**src/rtl/if_unit_if.sv**
```systemverilog
// Instruction-memory req/ack bus between the fetch stage (master) and instruction memory (slave).
// imem_addr is stable while imem_req is high; imem_ack is a one-cycle completion strobe.
interface if_unit_if;
  logic        imem_req;
  logic [31:0] imem_addr;
  logic [31:0] imem_rdata;
  logic        imem_ack;

  modport master (
    output imem_req,
    output imem_addr,
    input  imem_rdata,
    input  imem_ack
  );

  modport slave (
    input  imem_req,
    input  imem_addr,
    output imem_rdata,
    output imem_ack
  );
endinterface

```
**src/rtl/if_unit.sv**
```systemverilog
// Fetch stage: owns PC and IR, and fetches over a variable-latency req/ack bus with a timeout abort.
// The IR loads 1+ cycles after the fetch command, and fetch_busy asks the CU to hold while a request is outstanding.
module if_unit #(
  parameter logic [31:0] PC_RESET = 32'h0000_0000,
  parameter int          TIMEOUT  = 16,
  parameter logic [31:0] NOP_INSN = 32'h0000_0013
) (
  input  logic              clk,
  input  logic              rst,
  input  logic              PC_Write,
  input  logic              IR_Write,
  if_unit_if.master         imem,
  output logic              fetch_busy,
  output logic              ir_valid,
  output logic              fetch_err,
  output logic [31:0]       pc,
  output logic [31:0]       ir,
  output logic [6:0]        opcode,
  output logic [2:0]        funct3,
  output logic [6:0]        funct7,
  output logic [4:0]        rs1,
  output logic [4:0]        rs2,
  output logic [4:0]        rd,
  output logic [31:0]       imm
);

  localparam int          CW       = $clog2(TIMEOUT);
  localparam logic [CW-1:0] CNT_LAST = CW'(TIMEOUT - 1);
  // Low PC bits are forced to zero even if PC_RESET is misaligned.
  localparam logic [31:0] PC_INIT  = {PC_RESET[31:2], 2'b00};

  typedef enum logic [1:0] {IDLE, REQ, DONE} state_t;

  state_t        state;
  logic [CW-1:0] cnt;
  logic          adv;
  logic          req_q;

  assign imem.imem_req  = req_q;
  assign imem.imem_addr = pc;

  always_ff @(posedge clk or posedge rst) begin
    if (rst) begin
      state      <= IDLE;
      pc         <= PC_INIT;
      ir         <= NOP_INSN;
      req_q      <= 1'b0;
      fetch_busy <= 1'b0;
      ir_valid   <= 1'b0;
      fetch_err  <= 1'b0;
      cnt        <= '0;
      adv        <= 1'b0;
    end else begin
      ir_valid <= 1'b0;
      case (state)
        IDLE: begin
          if (IR_Write) begin
            state      <= REQ;
            adv        <= PC_Write;
            fetch_err  <= 1'b0;
            cnt        <= '0;
            req_q      <= 1'b1;
            fetch_busy <= 1'b1;
          end else if (PC_Write) begin
            pc <= pc + 32'd4;
          end
        end
        REQ: begin
          // An ack in the expiry cycle still completes the fetch normally.
          if (imem.imem_ack) begin
            ir         <= imem.imem_rdata;
            if (adv) pc <= pc + 32'd4;
            state      <= DONE;
            req_q      <= 1'b0;
            fetch_busy <= 1'b0;
            ir_valid   <= 1'b1;
          end else if (cnt == CNT_LAST) begin
            ir         <= NOP_INSN;
            fetch_err  <= 1'b1;
            state      <= IDLE;
            req_q      <= 1'b0;
            fetch_busy <= 1'b0;
          end else begin
            cnt <= cnt + CW'(1);
          end
        end
        DONE:    state <= IDLE;
        default: state <= IDLE;
      endcase
    end
  end

  assign opcode = ir[6:0];
  assign funct3 = ir[14:12];
  assign funct7 = ir[31:25];
  assign rs1    = ir[19:15];
  assign rs2    = ir[24:20];
  assign rd     = ir[11:7];

  always_comb begin
    imm = 32'd0;
    case (ir[6:0])
      7'b0010011: imm = {{20{ir[31]}}, ir[31:20]};
      7'b0110111: imm = {ir[31:12], 12'b0};
      default:    imm = 32'd0;
    endcase
  end

endmodule
```
**src/flat_wrapper.sv**
```systemverilog
// flat-port wrapper written by rule: the top's interface ports become plain ports
module if_unit_flat 
#(
  parameter logic [31:0] PC_RESET = 32'h0000_0000,
  parameter int          TIMEOUT  = 16,
  parameter logic [31:0] NOP_INSN = 32'h0000_0013
)
  (clk, rst, PC_Write, IR_Write, fetch_busy, ir_valid, fetch_err, pc, ir, opcode, funct3, funct7, rs1, rs2, rd, imm, imem_imem_req, imem_imem_addr, imem_imem_rdata, imem_imem_ack);
  if_unit_if imem_i ();
  input  logic clk;
  input  logic rst;
  input  logic PC_Write;
  input  logic IR_Write;
  output logic fetch_busy;
  output logic ir_valid;
  output logic fetch_err;
  output logic [31:0] pc;
  output logic [31:0] ir;
  output logic [6:0] opcode;
  output logic [2:0] funct3;
  output logic [6:0] funct7;
  output logic [4:0] rs1;
  output logic [4:0] rs2;
  output logic [4:0] rd;
  output logic [31:0] imm;
  output wire logic [$bits(imem_i.imem_req)-1:0] imem_imem_req;
  output wire logic [$bits(imem_i.imem_addr)-1:0] imem_imem_addr;
  input wire logic [$bits(imem_i.imem_rdata)-1:0] imem_imem_rdata;
  input wire logic [$bits(imem_i.imem_ack)-1:0] imem_imem_ack;
  assign imem_imem_req = imem_i.imem_req;
  assign imem_imem_addr = imem_i.imem_addr;
  assign imem_i.imem_rdata = imem_imem_rdata;
  assign imem_i.imem_ack = imem_imem_ack;
  if_unit #(.PC_RESET(PC_RESET), .TIMEOUT(TIMEOUT), .NOP_INSN(NOP_INSN)) u_core (.clk(clk), .rst(rst), .PC_Write(PC_Write), .IR_Write(IR_Write), .imem(imem_i), .fetch_busy(fetch_busy), .ir_valid(ir_valid), .fetch_err(fetch_err), .pc(pc), .ir(ir), .opcode(opcode), .funct3(funct3), .funct7(funct7), .rs1(rs1), .rs2(rs2), .rd(rd), .imm(imm));
endmodule
```
**config.mk**
```make
export PLATFORM = asap7
export DESIGN_NAME = if_unit_flat
export DESIGN_NICKNAME = d
export VERILOG_FILES = /design/src/rtl/if_unit_if.sv /design/src/rtl/if_unit.sv /design/src/flat_wrapper.sv
export SDC_FILE = /design/constraint.sdc
export NUM_CORES = 1
export LEC_CHECK = 0
export BUFFER_PORTS_ARGS = -buffer_cell BUFx2_ASAP7_75t_R
export CORE_ASPECT_RATIO = 1.4
export CORE_MARGIN = 1
export CORE_UTILIZATION = 49
export CORNER = BC
export CTS_CLUSTER_DIAMETER = 40
export DETAILED_ROUTE_END_ITERATION = 10
export PLACE_DENSITY = 0.79
export SYNTH_ARGS = -nofsm -noshare
export SYNTH_HDL_FRONTEND = slang
export SYNTH_SLANG_ARGS = --single-unit
```
**constraint.sdc**
```tcl
# times in ps, capacitances in fF
create_clock -name clk -period 250 [get_ports clk]
set_input_delay 37.5 -clock clk [delete_from_list [all_inputs] [get_ports clk]]
set_output_delay 37.5 -clock clk [all_outputs]
set_load 1 [all_outputs]
```
==> out/qor.yml, run 1 <==
status:
  status: "complete, but fails checks"
  failed_checks: "setup timing"
detailed_routing:
  drtAntennaViolNets: 0
  vias_per_cell: 6.21
  wirelength_m2_um: 416
  m4_length_um: 173
  drcViolationCount: 0
  firstDrtPassIters: 4
  drt_iter0_drc: 146
  wl_per_cell_um: 1.87
  via_count: 4596
  drt_wl_total_mm: 1.39
  highest_layer: "M5"
  m3WireLength_um: 716
cts:
  clk_pin_slew_worst_paths_ps: 17
  root_buffer: "BUFx4"
  numCtsBuffers: 9
  cts_tree: "built"
  numClockSinks: 72
  clock_latency_ps: 46
  cts_buffer_depth: 2
  cts_max_level: 3
  hold_buffers: 0
placement:
  post-place-ws_ps: 31.4
  io_buffer_count: 196
  dpl_cell_area_um2: 73.1
  placed_cells: 718
  dp_hpwl_mm: 1.10
  finalWeightedCongestion: 0.557
timing:
  fmax_ghz: 3.80
  final-hold-violation-count: 0
  drv_slew: 0
  worst_slack_ps: -13.0
  tightest_slew_ps: 101
  period_share: 1.05
  period_needed_ps: 263
  finalSetupViolCount: 25
  skew_ps: 2.52
  max_slew_margin: 0.683
  rsz0062_at_grt: "true"
die:
  start_util: 0.504
  coreArea_um2: 116
  dieArea_um2: 168
  ios: 201
  fp-row-count: 47
  chipWidth_um: 11.2
  dieHeight_um: 14.9
pwr:
  p_per_area_mw_per_mm2: 26200
  leakage_uw: 0.0429
  design_power_total_uw: 2010
  max-vdd-ir-drop_mv: 7.45
critical_path:
  cpLargestDelayFamily: "simple AND/OR/NAND/NOR gates"
  r2r_end: "u_core.ir[30]"
  worstPathRequired_ps: 213
  path_buf_inv: 3
  critPathKind: "flop to output pin"
  critical-path-slowest-cell: "DFFASRHQNx1"
  path_cells: "INVx2, OR5x1, OR3x2, OR2x6, BUFx12f, OAI21x1, BUFx3"
  rrSetupSlack_ps: 42
  r2r_start: "u_core.cnt[0]"
  critPathMaxFanout: 5
  reg2reg_depth: 5
  critPathLaunchType: "flop"
  crit_arrival_ps: 225
  end_kind: "output pin"
  max_stage_delay_ps: 43
layout:
  final-instance-count-excl-fill: 740
  nNetsFinal: 678
  layout-drive-gt1-share: 0.427
  layout.core_utilization: 0.658
  area_growth_pct: 30.6
  n_antenna_cell: 0
  final_area_um2: 76.7
synthesis:
  syn_avg_cell_area_um2: 0.136
  synth-simple-area-share: 0.135
  yosysSeqAreaShare: 0.465
  synth_seq_cells: 72
  synth_cell_types: 30
  synth_comb_area_leader: "buffers and inverters"
  yosys_warnings: 1
  synthAdderAreaFrac: 0
  yosys.area.top_type_share: 0.465
  synth_top_area_cell: "DFFASRHQNx1"
  syn_area_um2: 58.7
  synth_compound_area_frac: 0.141
  synthCells: 431
  yosys-top-cells-area: "DFFASRHQNx1, BUFx2, XNOR2x2, AO32x1, INVx1"
  synthXorXnorAreaFrac: 0.0768
grt:
  grt_max_degree: 41
  overflow: 0
  grt_pass1_wl_mm: 2.18
  grt_pass1_vias: 4438
  track_usage: 0.0996
run:
  drv_cap: 0
worst_hold_path:
  hp-class: "input pin to async pin"
## stage by stage
| stage | hold slack, ps | TNS (ps) |
|---|---|---|
| 5_1_grt | 0.980 | -436 |
| 6_report | 2.77 | -232 |
| 2_1_floorplan | 38.3 | 0 |
| 3_5_place_dp | 40.7 | 0 |
| 3_3_place_gp | 39.5 | 0 |
| 4_1_cts | 3.42 | -189 |
## synthesized netlist by cell type, drive strengths merged
cell / count
INV: 88
BUF: 85
DFFASRHQN: 72
AO32: 32
XNOR2: 28
OAI21: 24
NOR2: 22
AND3: 16
OR4: 10
AND4: 9
OR3: 8
AND2: 6
AOI21: 5
OR5: 5
AND5: 4
AO21: 4
OA211: 4
NAND2: 2
OA21: 2
OR2: 2
OAI22: 1
TIEHI: 1
TIELO: 1
## routing by layer
layer | up-vias | track usage
M6 | 0 | 0
M5 | 0 | 0.0413
M7 | - | 0
M1 | 1693 | -
M3 | 390 | 0.210
M4 | 102 | 0.0385
M2 | 2411 | 0.197
## state kept, by name (all words and copies together), names as in the netlist
signal / count
u_core.ir: 32
u_core.imem.imem_addr: 30
u_core.cnt: 4
u_core.state: 2
u_core.adv: 1
u_core.fetch_busy: 1
u_core.fetch_err: 1
u_core.ir_valid: 1
## cells in the final DEF, fill, tap and decap left out, types with 5 or more instances in the layout
cell	netlist	final
OR5x1	5	5
INVx2	6	6
OR3x1	7	7
AND2x2	6	6
AO32x1	32	32
BUFx4	0	9
XNOR2x2	27	27
AOI21x1	5	5
NOR2x1	22	22
AND4x1	8	8
BUFx3	1	28
DFFASRHQNx1	72	72
TIEHIx1	1	72
OR4x1	10	10
OAI21x1	24	24
INVx1	82	81
BUFx2	81	178
AND3x1	16	16
## report_power, final
group	internal (µW)	switching (µW)	total [µW]
Combinational	482	450	932
Clock	187	145	332
Sequential	606	138	743
## worst max path at each step
stage / from / endpoint / slack [ps] / depth (start not counted)
final: u_core.ir[3] / imm[13] / -13 / 7
after global routing: u_core.ir[6] / imm[13] / -19 / 7
after CTS: u_core.ir[3] / imm[13] / -10 / 7
after detailed placement: u_core.ir[6] / imm[14] / 31 / 7
after global placement: u_core.ir[6] / imm[14] / 35 / 7
after floorplan: rst / u_core.ir[0] / 21 / 1
## area by class of cell
cell class	instances	area [µm²]
Fill cell	621	39.8
Sequential cell	72	27.3
Multi-Input combinational cell	184	20.8
Timing Repair Buffer	210	16.6
Inverter	88	3.97
Tie cell	76	3.32
Tap cell	94	2.74
Clock buffer	15	1.88
Clock inverter	1	0.0729
## repair_timing
action,in CTS,in global routing
resized for setup,36,0
setup endpoints to repair,32,32
cloned,3,0
setup buffers,2,1
pin swaps,2,0
## cell families (layout without fill, tap and decap cells)
| logic type | after synthesis | in the layout |
|---|---|---|
| compound gates | 72 | 72 |
| xor+xnor | 28 | 28 |
| buf+inv | 173 | 314 |
| flops | 72 | 72 |
| other cells | 2 | 76 |
| simple gates | 84 | 84 |
(Power assumes the default switching activity.)
==> run 2: changes to the inputs <==
--- a/config.mk
+++ b/config.mk
@@ -13,6 +13,7 @@
 export CTS_CLUSTER_DIAMETER = 40
 export DETAILED_ROUTE_END_ITERATION = 10
 export PLACE_DENSITY = 0.79
+export RECOVER_POWER = 50
 export SYNTH_ARGS = -nofsm -noshare
 export SYNTH_HDL_FRONTEND = slang
 export SYNTH_SLANG_ARGS = --single-unit
==> run 2 against run 1 <==
Against the previous run: the run still ends with setup timing unresolved; cell count did not move; critical path depth did not move; fmax barely moved; highest routed layer unchanged; sequential share of layout area rose by 0.081 points; non-clock buffer count did not move; setup slack improved by 0.26 ps; global-route usage did not move; critical endpoint unchanged; sequential power barely moved.
==> out/qor.yml, run 2 (same netlist as run 1, synthesis figures left out) <==
detailed_routing:
  wl_per_cell_um: 1.87  # unchanged
  drt_iter0_drc: 113  # -23%
  vias_per_cell: 6.21  # about the same
  drt_wl_total_mm: 1.39  # unchanged
  drcViolationCount: 0  # unchanged
  via_count: 4599  # +0.065%
  drtAntennaViolNets: 0  # unchanged
  firstDrtPassIters: 4  # unchanged
critical_path:
  path_cells: "INVx2, OR5x1, OR3x2, OR2x6, BUFx12f, OAI21x1, BUFx3"
  path_buf_inv: 3  # unchanged
  worstPathRequired_ps: 213  # about the same
  crit_arrival_ps: 225  # about the same
  end_kind: "output pin"
  critPathMaxFanout: 5  # unchanged
  critical-path-slowest-cell: "DFFASRHQNx1"
  critPathLaunchType: "flop"
  cpLargestDelayFamily: "simple AND/OR/NAND/NOR gates"
  critPathKind: "flop to output pin"
  max_stage_delay_ps: 43  # about the same
cts:
  cts_buffer_depth: 2  # unchanged
  cts_tree: "built"
  cts_max_level: 3  # unchanged
  numClockSinks: 72  # unchanged
  root_buffer: "BUFx4"
  clk_pin_slew_worst_paths_ps: 17  # about the same
  clock_latency_ps: 46  # about the same
  numCtsBuffers: 9  # unchanged
layout:
  n_antenna_cell: 0  # unchanged
  top_register: "u_core.ir"
  largest_reg_flops: 32  # unchanged
  final_common_cell: "BUFx2"
  nFillCells: 622  # +0.16%
  layout.core_utilization: 0.657  # -0.00150
  area_growth_pct: 30.3
  layout-drive-gt1-share: 0.420  # -0.00774
  nNetsFinal: 678  # unchanged
  final-instance-count-excl-fill: 740  # unchanged
  layout_common_cells: "BUFx2, INVx1, DFFASRHQNx1, TIEHIx1, AO32x1"
timing:
  tightest_slew_ps: 150  # +49.0 ps
  period_needed_ps: 263  # -0.261 ps
  final-hold-violation-count: 0  # unchanged
  worst_slack_ps: -12.7  # +0.261 ps
  finalSetupViolCount: 23  # -8.0%
  skew_ps: 2.61  # +0.0917 ps
  fmax_ghz: 3.81  # about the same
  drv_slew: 0  # unchanged
  period_share: 1.05  # about the same
  max_slew_margin: 0.530  # -0.153
  rsz0062_at_grt: "true"
placement:
  placed_cells: 718  # unchanged
  dp_hpwl_mm: 1.10  # unchanged
  io_buffer_count: 196  # unchanged
  finalWeightedCongestion: 0.557  # unchanged
worst_hold_path:
  hp-class: "input pin to flop"
pwr:
  p_per_area_mw_per_mm2: 26200  # about the same
  leakage_uw: 0.0427  # -0.50%
  max-vdd-ir-drop_mv: 7.44  # -0.22%
  design_power_total_uw: 2000  # -0.18%
status:
  failed_checks: "setup timing"
  status: "complete, but fails checks"
run:
  drv_cap: 0  # unchanged
grt:
  grt_pass1_vias: 4438  # unchanged
  grt_pass1_wl_mm: 2.18  # unchanged
  track_usage: 0.0996  # unchanged
  grt_max_degree: 41  # unchanged
  overflow: 0  # unchanged
die:
  dieArea_um2: 168  # unchanged
  ios: 201  # unchanged
  dieHeight_um: 14.9  # unchanged
  start_util: 0.504  # unchanged
  chipWidth_um: 11.2  # unchanged
  coreArea_um2: 116  # unchanged
  fp-row-count: 47  # unchanged
[run 2: path summary, 6_finish.rpt]
path                            slack, ps                   endpoint  depth (start not counted)                 from
worst max-delay path                  -13                    imm[13]                          7         u_core.ir[3]
worst min-delay path                    5              u_core.ir[12]                          2  imem_imem_rdata[12]
max in group asynchronous             112   u_core.imem.imem_addr[2]                          3                  rst
min in group asynchronous              22              u_core.ir[10]                          2                  rst
worst min register to register         40           u_core.fetch_err                          1     u_core.fetch_err
worst max register to register         42  u_core.imem.imem_addr[17]                          5      u_core.state[0]
[run 2: per-stage QoR]
stage / cell area (µm²) / hold slack [ps] / worst slack [ps] / setup TNS [ps]
floorplan: 61.9 / 38.3 / 20.6 / 0
global placement: 73.1 / 39.5 / 34.7 / 0
detailed placement: 73.1 / 40.7 / 31.4 / 0
CTS: 76.6 / 3.42 / -10.1 / -189
global route: 76.5 / 1.40 / -19.4 / -436
finish: 76.5 / 4.51 / -12.7 / -225
[run 2: final cells by class]
| type | instances | area, µm² | area share |
|---|---|---|---|
| Sequential cell | 72 | 27.3 | 0.357 |
| Inverter | 88 | 3.91 | 0.0511 |
| Clock inverter | 1 | 0.0729 | 0.000953 |
| Clock buffer | 15 | 1.88 | 0.0246 |
| Tie cell | 76 | 3.32 | 0.0435 |
| Tap cell | 94 | 2.74 | 0.0358 |
| Timing Repair Buffer | 210 | 16.5 | 0.216 |
| Multi-Input combinational cell | 184 | 20.8 | 0.272 |
[run 2: routing by layer]
metal	vias to the layer above	GRT usage	wire length [µm]
M6	0	0	0
M3	396	0.210	714
M2	2406	0.197	418
M1	1693	-	-
M4	104	0.0385	173
M5	0	0.0413	79
M7	-	0	0
[run 2: repair_timing]
item                       CTS  global route
gates cloned                 3             0
hold buffers                 0             0
setup endpoints to repair   32            32
pin swaps                    2             0
gates resized for setup     36             0
setup buffers                2             1
[run 2: report_power, final]
group / internal (µW) / switching, µW / leakage, µW
logic: 479 / 450 / 0.0326
registers: 606 / 137 / 0.00849
clock network: 187 / 145 / 0.00158
total: 1270 / 732 / 0.0427
[run 2: worst reg2reg max path, stage delays in order, from the launching register on]
cell         delay, ps
DFFASRHQNx1         49
INVx1               20
AND4x1              38
OA211x2             34
AND5x1              33
XNOR2x2             22
